`src/rtl/rr_arb_nto1_pkg.sv`:
```
// Shared crossbar definitions: index-width helper, payload slicing and reset constants
// used by the N-to-1 arbiter and the 1-to-M demux generator.
package rr_arb_nto1_pkg;

    localparam int PTR_RST    = 0;
    localparam int DEFAULT_PW = 4;

    // Index width for n sources; a single source still needs one bit.
    function automatic int clog2_min1(input int n);
        return (n <= 2) ? 1 : $clog2(n);
    endfunction

    // LSB position of source idx inside a flat {src[N-1], ..., src[0]} payload bus.
    function automatic int pld_lsb(input int idx, input int pw);
        return idx * pw;
    endfunction

endpackage

```
`src/rtl/rr_pick.sv`:
```
// Combinational round-robin pick: lowest requester at or above ptr, else wrap to the
// lowest requester overall. Double-width mask / priority-encode form.
module rr_pick #(
    parameter int N  = 2,
    parameter int IW = 1
) (
    input  logic [N-1:0]  i_vld,
    input  logic [IW-1:0] i_ptr,
    output logic [N-1:0]  o_gnt,
    output logic [IW-1:0] o_gnt_idx,
    output logic          o_any
);

    logic [N-1:0]   w_mask;
    logic [2*N-1:0] w_dbl;
    int             w_pos;

    always_comb begin
        for (int i = 0; i < N; i++) begin
            w_mask[i] = (i >= int'(i_ptr));
        end
        // Low half holds requesters at/after ptr, high half the wrapped copy.
        w_dbl = {i_vld, i_vld & w_mask};
        w_pos = 0;
        for (int j = 2*N-1; j >= 0; j--) begin
            if (w_dbl[j]) w_pos = j;
        end
        o_any     = |i_vld;
        o_gnt_idx = (w_pos >= N) ? IW'(w_pos - N) : IW'(w_pos);
        o_gnt     = o_any ? (N'(1) << o_gnt_idx) : '0;
    end

endmodule

```
`src/rtl/rr_arb_nto1.sv`:
```
// N-to-1 round-robin arbiter with a single-entry output register; one instance per
// crossbar destination column.
module rr_arb_nto1
    import rr_arb_nto1_pkg::*;
#(
    parameter int N  = 2,
    parameter int PW = DEFAULT_PW,
    parameter int IW = clog2_min1(N)
) (
    input  logic            i_clk,
    input  logic            i_rst,
    input  logic [N-1:0]    i_vld_src,
    input  logic [N*PW-1:0] i_pld_src,
    output logic [N-1:0]    o_rdy_src,
    output logic            o_vld_dst,
    output logic [PW-1:0]   o_pld_dst,
    output logic [IW-1:0]   o_sel_dst,
    input  logic            i_rdy_dst
);

    logic          r_vld;
    logic [PW-1:0] r_pld;
    logic [IW-1:0] r_sel;
    logic [IW-1:0] r_ptr;

    logic [N-1:0]  w_gnt;
    logic [IW-1:0] w_idx;
    logic          w_any;
    logic          w_can_load;

    rr_pick #(.N(N), .IW(IW)) u_pick (
        .i_vld     (i_vld_src),
        .i_ptr     (r_ptr),
        .o_gnt     (w_gnt),
        .o_gnt_idx (w_idx),
        .o_any     (w_any)
    );

    // Refill is allowed in the same cycle the destination pops the held beat.
    assign w_can_load = !r_vld || i_rdy_dst;
    assign o_rdy_src  = (w_can_load && !i_rst) ? w_gnt : '0;

    always_ff @(posedge i_clk) begin
        if (i_rst) begin
            r_vld <= 1'b0;
            r_pld <= '0;
            r_sel <= '0;
            r_ptr <= IW'(PTR_RST);
        end else if (w_can_load) begin
            r_vld <= w_any;
            if (w_any) begin
                r_pld <= i_pld_src[pld_lsb(int'(w_idx), PW) +: PW];
                r_sel <= w_idx;
                r_ptr <= (w_idx == IW'(N-1)) ? '0 : w_idx + IW'(1);
            end
        end
    end

    assign o_vld_dst = r_vld;
    assign o_pld_dst = r_pld;
    assign o_sel_dst = r_sel;

endmodule

```
`config.mk`:
```
export PLATFORM = ihp-sg13g2
export DESIGN_NAME = rr_arb_nto1
export DESIGN_NICKNAME = d
export VERILOG_FILES = /design/src/rtl/rr_arb_nto1_pkg.sv /design/src/rtl/rr_pick.sv /design/src/rtl/rr_arb_nto1.sv
export SDC_FILE = /design/constraint.sdc
export NUM_CORES = 1
export LEC_CHECK = 0
export ABC_CLOCK_PERIOD_IN_PS = 900
export BUFFER_PORTS_ARGS = -buffer_cell sg13g2_buf_2
export CAP_MARGIN = 40
export CORE_AREA = 30 30 93 96
export CTS_CLUSTER_DIAMETER = 80
export DETAILED_ROUTE_END_ITERATION = 12
export DIE_AREA = 0 0 123 126
export PLACE_DENSITY = 0.33
export SLEW_MARGIN = 10
export SYNTH_ARGS = -nofsm -noshare
export SYNTH_HDL_FRONTEND = slang
export SYNTH_SLANG_ARGS = --single-unit
```
`constraint.sdc`:
```
create_clock -name i_clk -period 0.9 [get_ports i_clk]
set_input_delay 0.09 -clock i_clk [delete_from_list [all_inputs] [get_ports i_clk]]
set_output_delay 0.09 -clock i_clk [all_outputs]
set_load 0.03 [all_outputs]
```
`ihp-sg13g2_excerpts/config.mk`:
```
# Excerpt of ihp-sg13g2/config.mk
# A value set with ?= is a default, which the design's own settings replace.
export DONT_USE_CELLS += \
sg13g2_lgcp_1 \
sg13g2_sighold \
sg13g2_slgcp_1 \
sg13g2_dfrbp_2
export IO_PLACER_V ?= Metal2
export IO_PLACER_H ?= Metal3
export MIN_ROUTING_LAYER    ?= Metal2
export MAX_ROUTING_LAYER    ?= Metal5
```
`ihp-sg13g2_excerpts/tech.lef`:
```
# Excerpt of ihp-sg13g2/lef/sg13g2_tech.lef
LAYER Metal2
  TYPE ROUTING ;
  DIRECTION VERTICAL ;
  PITCH 0.48 ;
  WIDTH 0.20 ;
END Metal2
LAYER Metal3
  TYPE ROUTING ;
  DIRECTION HORIZONTAL ;
  PITCH 0.42 ;
  WIDTH 0.20 ;
END Metal3
LAYER Metal4
  TYPE ROUTING ;
  DIRECTION VERTICAL ;
  PITCH 0.48 ;
  WIDTH 0.20 ;
END Metal4
LAYER Metal5
  TYPE ROUTING ;
  DIRECTION HORIZONTAL ;
  PITCH 0.42 ;
  WIDTH 0.20 ;
END Metal5
# Excerpt of ihp-sg13g2/lef/sg13g2_stdcell.lef
SITE CoreSite
  CLASS CORE ;
  SIZE 0.48 BY 3.78 ;
END CoreSite
```
`ihp-sg13g2_excerpts/setRC.tcl`:
```
# Excerpt of ihp-sg13g2/setRC.tcl
# kohm/um and pF/um, for estimates until the routed wires are extracted.
set_layer_rc -layer Metal2 -resistance 2.53519E-03 -capacitance 1.69121E-04
set_layer_rc -layer Metal3 -resistance 1.54329E-03 -capacitance 1.82832E-04
set_layer_rc -layer Metal4 -resistance 6.31424E-04 -capacitance 1.66454E-04
set_layer_rc -layer Metal5 -resistance 6.84051E-04 -capacitance 8.57431E-05
set_wire_rc -signal -resistance 2.07259E-03 -capacitance 1.73072E-04
set_wire_rc -clock -resistance 2.48603E-03 -capacitance 1.44812E-04
```
`ihp-sg13g2_excerpts/cells.lib`:
```
/* An excerpt, not the whole library; the values are those that the flow read. It holds, for a
   selection of cell families, the type with the most instances after synthesis of run 1. Some cells
   of the worst setup path after layout of run 1 are included. Some of that path's arcs have their
   delay table, in full. Further tables are examples, with their first few index points only. Other
   cells, attributes and tables are omitted. */
/* ihp-sg13g2/lib/sg13g2_stdcell_typ_1p20V_25C.lib */
library (sg13g2_stdcell_typ_1p20V_25C) {
  delay_model : table_lookup;
  capacitive_load_unit (1,pf);
  leakage_power_unit : "1pW";
  time_unit : "1ns";
  voltage_unit : "1V";
  nom_temperature : 25;
  nom_voltage : 1.2;
  operating_conditions (sg13g2_stdcell_typ_1p20V_25C) {
    process : 1;
    temperature : 25;
    voltage : 1.2;
  }
  power_lut_template (POWER_7x7ds1) {
    variable_1 : input_transition_time;
    variable_2 : total_output_net_capacitance;
  }
  lu_table_template (TIMING_DELAY_7x7ds1) {
    variable_1 : input_net_transition;
    variable_2 : total_output_net_capacitance;
  }
  power_lut_template (passive_POWER_7x1ds1) {
    variable_1 : input_transition_time;
  }
  cell (sg13g2_a21oi_1) {
    area : 9.072;
    cell_leakage_power : 114.477;
    pin (Y) {
      direction : "output";
      function : "!((A1*A2)+B1)";
      max_capacitance : 0.3;
      internal_power () {
        related_pin : "B1";
        rise_power (POWER_7x7ds1) {
          index_1 ("0.0186, 0.0966");
          index_2 ("0.001, 0.0234, 0.039");
          values ( \
            "0.00220478, 0.00264468, 0.0026041", \
            "0.00214634, 0.00240001, 0.00244723" \
          );
        }
      }
    }
    pin (A1) {
      direction : "input";
      capacitance : 0.00301392;
    }
    pin (A2) {
      direction : "input";
      capacitance : 0.00304949;
    }
    pin (B1) {
      direction : "input";
      capacitance : 0.00287829;
    }
  }
  cell (sg13g2_and3_2) {
    area : 12.7008;
    pin (X) {
      direction : "output";
      function : "(A*B*C)";
      max_capacitance : 0.6;
      timing () {
        related_pin : "A";
        timing_sense : positive_unate;
        timing_type : combinational;
        cell_rise (TIMING_DELAY_7x7ds1) {
          index_1 ("0.0186, 0.0966, 0.174, 0.3294, 0.6408, 1.263, 2.5074");
          index_2 ("0.001, 0.0468, 0.078, 0.1296, 0.216, 0.36, 0.6");
          values ( \
            "0.112059, 0.200639, 0.246412, 0.319318, 0.439846, 0.640213, 0.973337", \
            "0.146686, 0.235933, 0.281374, 0.354278, 0.474819, 0.675016, 1.0095", \
            "0.174149, 0.264959, 0.310535, 0.383487, 0.504246, 0.704452, 1.03868", \
            "0.216116, 0.310675, 0.356598, 0.429136, 0.549971, 0.750196, 1.08408", \
            "0.27672, 0.378962, 0.424422, 0.496783, 0.616523, 0.815565, 1.14877", \
            "0.358512, 0.476624, 0.524906, 0.5966, 0.716729, 0.914804, 1.24701", \
            "0.473982, 0.614811, 0.668613, 0.74054, 0.859876, 1.05875, 1.39216" \
          );
        }
      }
    }
    pin (A) {
      direction : "input";
      capacitance : 0.00255446;
    }
    pin (B) {
      direction : "input";
      capacitance : 0.00252396;
    }
    pin (C) {
      direction : "input";
      capacitance : 0.00252784;
    }
  }
  cell (sg13g2_buf_8) {
    area : 23.5872;
    cell_leakage_power : 692.69;
    pin (X) {
      direction : "output";
      function : "A";
      max_capacitance : 2.4;
    }
    pin (A) {
      direction : "input";
      capacitance : 0.00856578;
    }
  }
  cell (sg13g2_dfrbpq_1) {
    area : 48.9888;
    cell_leakage_power : 510.516;
    pin (Q) {
      direction : "output";
      function : "IQ";
      max_capacitance : 0.3;
    }
    pin (CLK) {
      direction : "input";
      capacitance : 0.00276968;
      internal_power () {
        rise_power (passive_POWER_7x1ds1) {
          index_1 ("0.0186, 0.0966");
          values ( \
            "0.0110468, 0.0106605" \
          );
        }
      }
    }
    pin (D) {
      direction : "input";
      capacitance : 0.00141962;
    }
    pin (RESET_B) {
      direction : "input";
      capacitance : 0.00508666;
    }
    ff (IQ,IQN) {
      clear : "RESET_B'";
      clocked_on : "CLK";
      next_state : "D";
    }
  }
  cell (sg13g2_dfrbpq_2) {
    area : 50.8032;
    pin (Q) {
      direction : "output";
      function : "IQ";
      max_capacitance : 0.6;
      timing () {
        related_pin : "CLK";
        timing_sense : non_unate;
        timing_type : rising_edge;
        cell_rise (TIMING_DELAY_7x7ds1) {
          index_1 ("0.0186, 0.0966, 0.174, 0.3294, 0.6408, 1.263, 2.5074");
          index_2 ("0.001, 0.0468, 0.078, 0.1296, 0.216, 0.36, 0.6");
          values ( \
            "0.167479, 0.239245, 0.282804, 0.354412, 0.474129, 0.673521, 1.006", \
            "0.205028, 0.276785, 0.320311, 0.392013, 0.511729, 0.711206, 1.04357", \
            "0.230715, 0.302456, 0.345941, 0.417511, 0.537241, 0.736556, 1.0695", \
            "0.269105, 0.340814, 0.384362, 0.455974, 0.575667, 0.774967, 1.10725", \
            "0.3243, 0.396061, 0.439583, 0.511148, 0.630938, 0.830225, 1.16242", \
            "0.400433, 0.47233, 0.515871, 0.587529, 0.707205, 0.906748, 1.23883", \
            "0.502744, 0.575123, 0.618683, 0.690349, 0.810033, 1.00941, 1.34157" \
          );
        }
      }
    }
    pin (CLK) {
      direction : "input";
      capacitance : 0.00277906;
    }
    pin (D) {
      direction : "input";
      capacitance : 0.00142328;
    }
    pin (RESET_B) {
      direction : "input";
      capacitance : 0.00513072;
    }
    ff (IQ,IQN) {
      clear : "RESET_B'";
      clocked_on : "CLK";
      next_state : "D";
    }
  }
  cell (sg13g2_nand4_1) {
    area : 10.8864;
    cell_leakage_power : 91.5718;
    pin (Y) {
      direction : "output";
      function : "!(A*B*C*D)";
      max_capacitance : 0.3;
    }
    pin (A) {
      direction : "input";
      capacitance : 0.00287103;
    }
    pin (B) {
      direction : "input";
      capacitance : 0.00301034;
    }
    pin (C) {
      direction : "input";
      capacitance : 0.00302907;
    }
    pin (D) {
      direction : "input";
      capacitance : 0.00299934;
    }
  }
  cell (sg13g2_nor2_1) {
    area : 7.2576;
    cell_leakage_power : 82.9235;
    pin (Y) {
      direction : "output";
      function : "!(A+B)";
      max_capacitance : 0.3;
    }
    pin (A) {
      direction : "input";
      capacitance : 0.00304068;
    }
    pin (B) {
      direction : "input";
      capacitance : 0.00291906;
    }
  }
  cell (sg13g2_nor2b_1) {
    area : 9.072;
    pin (Y) {
      direction : "output";
      function : "!(A+!B_N)";
      max_capacitance : 0.3;
      timing () {
        related_pin : "B_N";
        timing_sense : positive_unate;
        timing_type : combinational;
        cell_rise (TIMING_DELAY_7x7ds1) {
          index_1 ("0.0186, 0.0966, 0.174, 0.3294, 0.6408, 1.263, 2.5074");
          index_2 ("0.001, 0.0234, 0.039, 0.0648, 0.108, 0.18, 0.3");
          values ( \
            "0.0718906, 0.203199, 0.292994, 0.441362, 0.689935, 1.10338, 1.79305", \
            "0.105429, 0.236985, 0.327056, 0.475574, 0.724119, 1.13847, 1.82787", \
            "0.126989, 0.258726, 0.348764, 0.49739, 0.746092, 1.15988, 1.85035", \
            "0.15766, 0.290193, 0.380441, 0.529099, 0.777586, 1.19165, 1.88131", \
            "0.199678, 0.335331, 0.425212, 0.574097, 0.822785, 1.23694, 1.92687", \
            "0.257633, 0.399417, 0.489182, 0.638048, 0.887326, 1.3009, 1.99071", \
            "0.33249, 0.488753, 0.578974, 0.728364, 0.977157, 1.39116, 2.08124" \
          );
        }
      }
    }
    pin (A) {
      direction : "input";
      capacitance : 0.00292348;
    }
    pin (B_N) {
      direction : "input";
      capacitance : 0.00226593;
    }
  }
}
```
Word-level counts from Yosys, hierarchy flattened. Cells that the tools add are included.

Reductions and logical operators: 6. Add/subtract/negate cells: 2. Mux-type cells: 8. Bitwise gates (word level): 1. $lt $le $gt $ge: 2. Shifts and indexed selects: 2.

Operators with widths (count): 2-bit two-way mux (6); 8-bit by 4-bit variable part select with 4-bit output (1); 2-bit AND (1); 2-bit >= comparator, second input constant (1); 1-bit zero test (2); 1-bit two-way mux (2); 2-bit AND reduction (1); 2-bit OR reduction (1); 1-bit by 1-bit << shifter with 2-bit output, first input constant (1); 1-bit adder, second input constant (1); 1-bit >= comparator, first input constant (1); 1-bit logical AND (1); 1-bit logical OR (1); 1-bit subtractor, second input constant (1).

Flip-flop bits (word level): 7. Input port bits: 13. Word-level logic and storage cells: 25. Output and inout port bits: 8.

Depth between registers and ports, before layout. Gate-level depths: netlist of run 1.

Word-level depth: 9. Depth in mapped cells: 5. Depth with buffers taken out: 4.

Modules after synthesis. A second synthesis of run 1 with hierarchy kept.

Cells, all modules: 43. Area, all modules: 713.1 um2.

Modules (own cells, without submodules): rr_arb_nto1 (instances 1, area each 664.1 um2, cells each 37, seq. area each 342.9 um2); rr_pick (instances 1, area each 49.0 um2, cells each 6, seq. area each 0.0 um2).

Least setup slack after synthesis of run 1. No wires, ideal clock.

Path kind: flip-flop to output port. Start: register r_vld (netlist: o_vld_dst). End: output o_rdy_src[1]. Arrival: 0.783 ns. Cell stages (with the launch flop): 5. Buffers on the path: 1. Data required time: 0.810 ns. Path slack: 0.027 ns. Cells stage by stage: dfrbpq_1 nand2b_2 buf_8 and3_2 nor2b_1.

Word-level cells in the longest chain between the ends: 4.

Ends and longest elaborated chain: from (decl) (RTL line rr_arb_nto1.sv:21) `logic r_vld;`; from (signal assigned) (RTL line rr_arb_nto1.sv:50) `r_vld <= w_any;`; 1-bit zero test (RTL line rr_arb_nto1.sv:40) `assign w_can_load = !r_vld || i_rdy_dst;`; 1-bit logical OR (RTL line rr_arb_nto1.sv:40); 1-bit logical AND (RTL line rr_arb_nto1.sv:41) `assign o_rdy_src = (w_can_load && !i_rst) ? w_gnt : '0;`; 2-bit two-way mux (RTL line rr_arb_nto1.sv:41); to (decl) (RTL line rr_arb_nto1.sv:14) `output logic [N-1:0] o_rdy_src,`.

Every way passes these cells.

Worst setup path after layout of run 1.
Start: register r_ptr. End: output o_rdy_src[1].

Word-level cells in the longest chain between the ends: 8. Elaborated cells on any way between the ends: 9. Those cells by class: 1 x add/sub; 2 x order compare; 1 x shift; 4 x mux; 1 x bitwise.

Ends and longest elaborated chain: from (decl) (RTL line rr_arb_nto1.sv:24) `logic [IW-1:0] r_ptr;`; from (signal assigned) (RTL line rr_arb_nto1.sv:48) `r_ptr <= IW'(PTR_RST);`; from (signal assigned) (RTL line rr_arb_nto1.sv:54) `r_ptr <= (w_idx == IW'(N-1)) ? '0 : w_idx + IW'(1);`; 1-bit >= comparator (*) (RTL line rr_pick.sv:20) `w_mask[i] = (i >= int'(i_ptr));`; 2-bit AND (*) (RTL line rr_pick.sv:23) `w_dbl = {i_vld, i_vld & w_mask};`; 2-bit two-way mux (*) (RTL line rr_pick.sv:26) `if (w_dbl[j]) w_pos = j;`; 2-bit >= comparator or 1-bit subtractor (tied branches) (RTL line rr_pick.sv:29) `o_gnt_idx = (w_pos >= N) ? IW'(w_pos - N) : IW'(w_pos);`; 1-bit two-way mux (*) (RTL line rr_pick.sv:29); 1-bit by 1-bit << shifter with 2-bit output (*) (RTL line rr_pick.sv:30) `o_gnt = o_any ? (N'(1) << o_gnt_idx) : '0;`; 2-bit two-way mux (*) (RTL line rr_pick.sv:30); 2-bit two-way mux (*) (RTL line rr_arb_nto1.sv:41).

Mark *: on every way between the ends. The rest lies on a longest branch, timed or not.

The excerpt's cells in the synthesized netlist of run 1.
Instances and area: dfrbpq_1 (count 7, area 342.9 um2); a21oi_1 (count 7, area 63.5 um2); nand4_1 (count 4, area 43.5 um2); nor2_1 (count 3, area 21.8 um2); buf_8 (count 2, area 47.2 um2); and3_2 (count 1, area 12.7 um2); nor2b_1 (count 1, area 9.1 um2); other types (8) (count 14, area 130.5 um2); all cells (count 39, area 671.2 um2).

Cell delays on the worst setup path of the routed design of run 1. Loads are pin plus wire capacitance. Wire resistance can move a delay away from a plain table lookup.

Path kind: flip-flop to output port. Launch clock arrival: 0.1552 ns.

Arcs: dfrbpq_2 (timing arc CLK -> Q, transitions rise -> rise, wire delay to the input 0.0000 ns, input transition 0.0514 ns, fanout 4, output load 0.0134 pF, arc delay 0.2027 ns, output arrival 0.3579 ns); nand2b_1 (timing arc A_N -> Y, transitions rise -> rise, wire delay to the input 0.0001 ns, input transition 0.0407 ns, fanout 1, output load 0.0037 pF, arc delay 0.0695 ns, output arrival 0.4274 ns); and3_2 (timing arc A -> X, transitions rise -> rise, wire delay to the input 0.0000 ns, input transition 0.0355 ns, fanout 2, output load 0.0106 pF, arc delay 0.1381 ns, output arrival 0.5656 ns); nor2b_1 (timing arc B_N -> Y, transitions rise -> rise, wire delay to the input 0.0001 ns, input transition 0.0472 ns, fanout 1, output load 0.0035 pF, arc delay 0.0991 ns, output arrival 0.6648 ns); buf_2 (timing arc A -> X, transitions rise -> rise, wire delay to the input 0.0000 ns, input transition 0.0550 ns, fanout 1, output load 0.0339 pF, arc delay 0.1238 ns, output arrival 0.7886 ns).

Arrival: 0.7892 ns. Data required time: 0.8100 ns. Path slack: 0.0208 ns.

==> results of run 1 <==
-- kinds of logic after synthesis --
logic type / Yosys count / share of synthesized area (%)
and+or+nand+nor: 17 / 23.5
AOI/OAI and AO/OA: 12 / 17.3
other: 1 / 1.08
DFF: 7 / 51.1
buffers and inverters: 2 / 7.03
-- worst reg2reg max path, stage delays in order, from the launching register on --
cell and delay (ns):
dfrbpq_2 0.20, nand2b_1 0.07, and3_2 0.14, buf_1 0.13, a22oi_1 0.11, a21oi_1 0.09
-- stage by stage --
step	hold WS (ns)	area (um^2)	setup WS (ns)	total power, mW	util [%]
after CTS	0.103	938	0.00730	0.731	23.4
after global routing	0.109	938	-0.0295	0.750	23.4
after floorplan	0.143	715	0.0268	0.528	-
final	0.101	938	0.0208	0.723	23.4
after global placement	0.269	871	0.120	0.575	21.7
after detailed placement	0.276	871	0.114	0.575	21.7
-- metal layers --
| metal | wire length [um] | track usage [%] | share of wire (%) |
|---|---|---|---|
| Metal5 | 0 | 0 | 0 |
| Metal4 | 0 | 0 | 0 |
| Metal3 | 949 | 3.24 | 47 |
| Metal2 | 1070 | 4.63 | 53 |
-- final timing paths --
path                     startpoint                   endpoint  slack (ns)  cells after the start
min reg2reg  o_sel_dst$_SDFFE_PP0P_     o_sel_dst$_SDFFE_PP0P_        0.31                      2
min                           i_rst  o_pld_dst[1]$_SDFFE_PP0P_        0.10                      2
max              r_ptr$_SDFFE_PP0P_               o_rdy_src[1]        0.02                      4
max reg2reg      r_ptr$_SDFFE_PP0P_  o_pld_dst[0]$_SDFFE_PP0P_        0.04                      5
-- sequential cells by signal, summed over array words and instances (netlist names) --
name	cells
o_pld_dst	4
o_sel_dst	1
o_vld_dst	1
r_ptr	1
-- synth_stat cells --
library cell | count | share of area [%]
nand4_1 | 4 | 6.5
nor2_1 | 3 | 3.2
tiehi | 1 | 1.1
a21oi_1 | 7 | 9.5
nand2b_1 | 1 | 1.4
a22oi_1 | 4 | 6.5
o21ai_1 | 1 | 1.4
nand2b_2 | 1 | 2.2
buf_8 | 2 | 7.0
nand2_1 | 4 | 4.3
or2_1 | 1 | 1.4
and3_2 | 1 | 1.9
nor2b_1 | 1 | 1.4
dfrbpq_1 | 7 | 51
nand3_1 | 1 | 1.4
-- cell type report --
class | count | area (um^2) | share of cell area [%]
clock buffers | 3 | 27.2 | 2.90
flip-flops and latches | 7 | 345 | 36.8
repair buffers | 25 | 236 | 25.1
multi-input cells | 29 | 274 | 29.2
tie cells | 7 | 50.8 | 5.42
clock inverters | 1 | 5.44 | 0.580
-- repair_timing --
action,in CTS,in global routing
gates resized for setup,3,0
endpoints found under the setup margin,2,6
pin swaps,1,0
setup buffers,2,0
-- power by group through the flow --
stage / combinational [mW] / clock [mW] / sequential (mW)
after floorplan: 0.0530 / 0 / 0.475
after global placement: 0.115 / 0 / 0.460
after detailed placement: 0.116 / 0 / 0.459
after CTS: 0.123 / 0.154 / 0.454
after global routing: 0.135 / 0.161 / 0.455
final: 0.121 / 0.149 / 0.454
==> impl_metrics.ini, run 1 <==
[logic_synthesis]
synth_area_um2 = 671
yosysWarnings = 1
ys_seq_area_share_pct = 51.1
synth_seq_cells = 7
syn_area_per_cell_um2 = 17.2
postSynthCellCount = 39
yosysUniqueCellTypes = 15

[final_layout]
fill_cells = 307
nets = 86
final_common_cell = buf_2
layout_common_cells = buf_2 (24), a21oi_1 (7), tiehi (7), dfrbpq_1 (6)
antenna_cells = 0
area_growth_pct = 39.7
final_cells = 72
layout-drive-gt1-share_pct = 38.9

[floorplan]
start_util_pct = 16.7
pin_count = 21
core_area_um2 = 4010
std_cell_rows = 17
taps = 0
die-height_um = 126
die_w_um = 123
die_area_um2 = 15500

[power_and_ir_drop]
seqPwrFrac_pct = 62.8
p_switching_mw = 0.156
ir_worst_vdd_mv = 2.35
p_per_area_nw_per_um2 = 771
intPower_mw = 0.567
p_leak_nw = 193
pwr-share-comb_pct = 16.7
switching_share_pct = 21.5
p_clk_share_pct = 20.5

[hold_path]
hp-class = input port to flop

[drt]
postRouteAntennaNets = 0
num_vias = 368
wl_um = 2020
detail_route.first_pass.iterations = 2
wl_per_cell_um = 28.1
dr.first_iter.drc_count = 10
avgViaCountPerCell = 5.11
drcViolationCount = 0

[placed_design]
gp_congestion = 0.504
dp_hpwl_um = 1700
portBuffers = 20
place_inst = 66

[sta]
rsz0062_at_grt = true
slew_headroom_pct = 91.2
worstMarginPinSlew_ns = 0.221
clock_skew_ns = 0.00327
finalHoldViolCount = 0
period_share_pct = 97.7
setup_tns_ns = 0
period_needed_ns = 0.879
drv_slew = 0
clock.fmax_ghz = 1.14
drv_fanout = 0
setup_violations = 0

[setup_path]
cp.arrival_ns = 0.79
path_buf_inv = 1
start_kind = flop
required_ns = 0.81
crit_type = flop to output port
cp_top_family = simple AND/OR/NAND/NOR gates
critPathSlowestCell = dfrbpq_2
critical_path.cell_chain = nand2b_1 > and3_2 > nor2b_1 > buf_2
endpoint_kind = output port
crit_path_max_fanout = 4
max_stage_delay_ns = 0.20

[global_routing]
grt_pass1_wl_um = 2970
first_global_vias = 423
track_usage_pct = 1.93
overflow = 0
antenna_found_initial = 0
grt_max_degree = 8

[clocking]
cts_tree = built
clock-sinks = 7
root_buffer = buf_2
cts_htree_levels = 1
path_clk_slew_ns = 0.05
cts_hold_buf = 0
clk_latency_ns = 0.16
cts.path.max_buffers = 2
cts_buffers = 3

[job]
drv_cap = 0

[status]
status = complete, no violations
Power figures use the tool's default switching activity.
==> inputs of run 2 (changes only) <==
CORE_AREA = 18 18 81 84   (was 30 30 93 96)
CTS_CLUSTER_DIAMETER = 30   (was 80)
DIE_AREA = 0 0 99 102   (was 0 0 123 126)
==> run 2 against run 1 <==
Register-to-register slack barely moved. Hold slack worse by 0.017 ns. Sequential cell count unchanged. Setup slack improved by 0.017 ns. First-iteration DRC count rose to 4.0 times the previous value. Core utilization grew 1.5 points. Count of clock-buffer cells in the layout unchanged. Critical path type unchanged. Highest routed layer is now Metal4.
==> impl_metrics.ini, run 2 (synthesis results as in run 1) <==
[status]
status = complete, no violations

[final_layout]
largest_reg_flops = 4
layout-drive-gt1-share_pct = 35.9
antenna_cells = 0
area_growth_pct = 48.6
final_area_um2 = 998
nets = 92
layout_common_cells = buf_2 (22), buf_1 (10), a21oi_1 (7), tiehi (7), dfrbpq_1 (6)
fin_util_pct = 24.9
final_cells = 78
fill_cells = 294
final_common_cell = buf_2

[power_and_ir_drop]
seqPwrFrac_pct = 62.1
intPower_mw = 0.575
p_per_area_nw_per_um2 = 732
switching_share_pct = 21.2
pwr-share-comb_pct = 17.8
p_clk_share_pct = 20.1
ir_worst_vdd_mv = 5.29
p_leak_nw = 190
p_switching_mw = 0.155
total_power_mw = 0.730

[setup_path]
crit_path_max_fanout = 3
start_kind = flop
cp.arrival_ns = 0.77
endpoint_kind = output port
reg2reg_depth = 5
max_stage_delay_ns = 0.20
crit_type = flop to output port
critical_path.cell_chain = nand2b_1 > and3_2 > nor2b_2 > buf_8
required_ns = 0.81
critPathSlowestCell = dfrbpq_2

[global_routing]
busiest_layer = Metal2
use_metal2_pct = 6.82
grt_pass1_wl_um = 2720
overflow = 0
first_global_vias = 391
grtUsagemetal4_pct = 0
grt_max_degree = 7
grt_use_metal3_pct = 4.24
track_usage_pct = 2.70
antenna_found_initial = 0

[drt]
drcViolationCount = 0
wl_metal3_um = 769
wl_metal4_um = 12
wl_per_cell_um = 23.2
detail_route.first_pass.iterations = 4
postRouteAntennaNets = 0
num_vias = 376
avgViaCountPerCell = 4.82
wl_metal2_um = 1030
dr.first_iter.drc_count = 40
wl_um = 1810

[sta]
period_share_pct = 95.8
setup_tns_ns = 0
whs_ns = 0.0840
worstMarginPinSlew_ns = 0.216
clock_skew_ns = 0.00710
drv_slew = 0
drv_fanout = 0
rsz0062_at_grt = true
setup_violations = 0
finalHoldViolCount = 0
slew_headroom_pct = 91.4
period_needed_ns = 0.862
clock.fmax_ghz = 1.16
fin_ws_ns = 0.0382

[placed_design]
place_inst = 66
portBuffers = 20
gp_congestion = 0.482
post-place-ws_ns = 0.103
postPlaceCellArea_um2 = 871
dp_hpwl_um = 1450

[floorplan]
pin_count = 21
start_util_pct = 16.7
std_cell_rows = 17
die_area_um2 = 10100
taps = 0
die-height_um = 102
die_w_um = 99
core_area_um2 = 4010

[clocking]
path_clk_slew_ns = 0.05
cts_htree_levels = 1
clock-sinks = 7
cts_buffers = 3
cts_tree = built
root_buffer = buf_2
cts_hold_buf = 0
cts.path.max_buffers = 2
clk_latency_ns = 0.15

[job]
drv_cap = 0

[hold_path]
hold_path_depth = 2
hp-class = input port to flop
[run 2: cell types whose count changed in the layout (fill, tap and decap cells not counted), sizes merged]
cell,before,now
buf,28,34
[run 2: worst paths after layout]
check / from / endpoint / slack, ns
worst min-delay path: i_rst / o_vld_dst$_SDFFE_PP0P_ / 0.08
worst max register to register: r_ptr$_SDFFE_PP0P_ / o_pld_dst[0]$_SDFFE_PP0P_ / 0.05
worst min register to register: o_sel_dst$_SDFFE_PP0P_ / o_sel_dst$_SDFFE_PP0P_ / 0.32
worst max-delay path: r_ptr$_SDFFE_PP0P_ / o_rdy_src[1] / 0.04
[run 2: timing repair]
item	CTS	global route
setup endpoints to repair	2	6
hold endpoints to repair	0	0
setup buffers	1	7
pin swaps	1	1
gates resized for setup	3	3
[run 2: layout make-up]
type	instances	area, um^2	area share [%]
Clock buffer	3	27.2	2.73
Clock inverter	1	5.44	0.545
Multi-Input combinational cell	29	278	27.8
Sequential cell	7	345	34.5
Tie cell	7	50.8	5.09
Timing Repair Buffer	31	292	29.3
[run 2: worst max-delay path: cells and delay by family, from the launching register on]
family | cells | cell delay (ns)
buf+inv | 1 | 0.09
flops | 1 | 0.20
simple gates | 3 | 0.32
[run 2: per-layer routing]
metal	up-vias	part of all wire, %
Metal5	-	0
Metal4	0	0.66
Metal3	4	43
Metal2	154	57
Metal1	218	-
[run 2: power groups by stage]
stage / Clock (mW) / Sequential (mW) / Combinational (mW)
final: 0.147 / 0.454 / 0.130
after global routing: 0.173 / 0.454 / 0.144
after CTS: 0.153 / 0.453 / 0.118
after detailed placement: 0 / 0.459 / 0.113
after global placement: 0 / 0.459 / 0.114
after floorplan: 0 / 0.475 / 0.0530
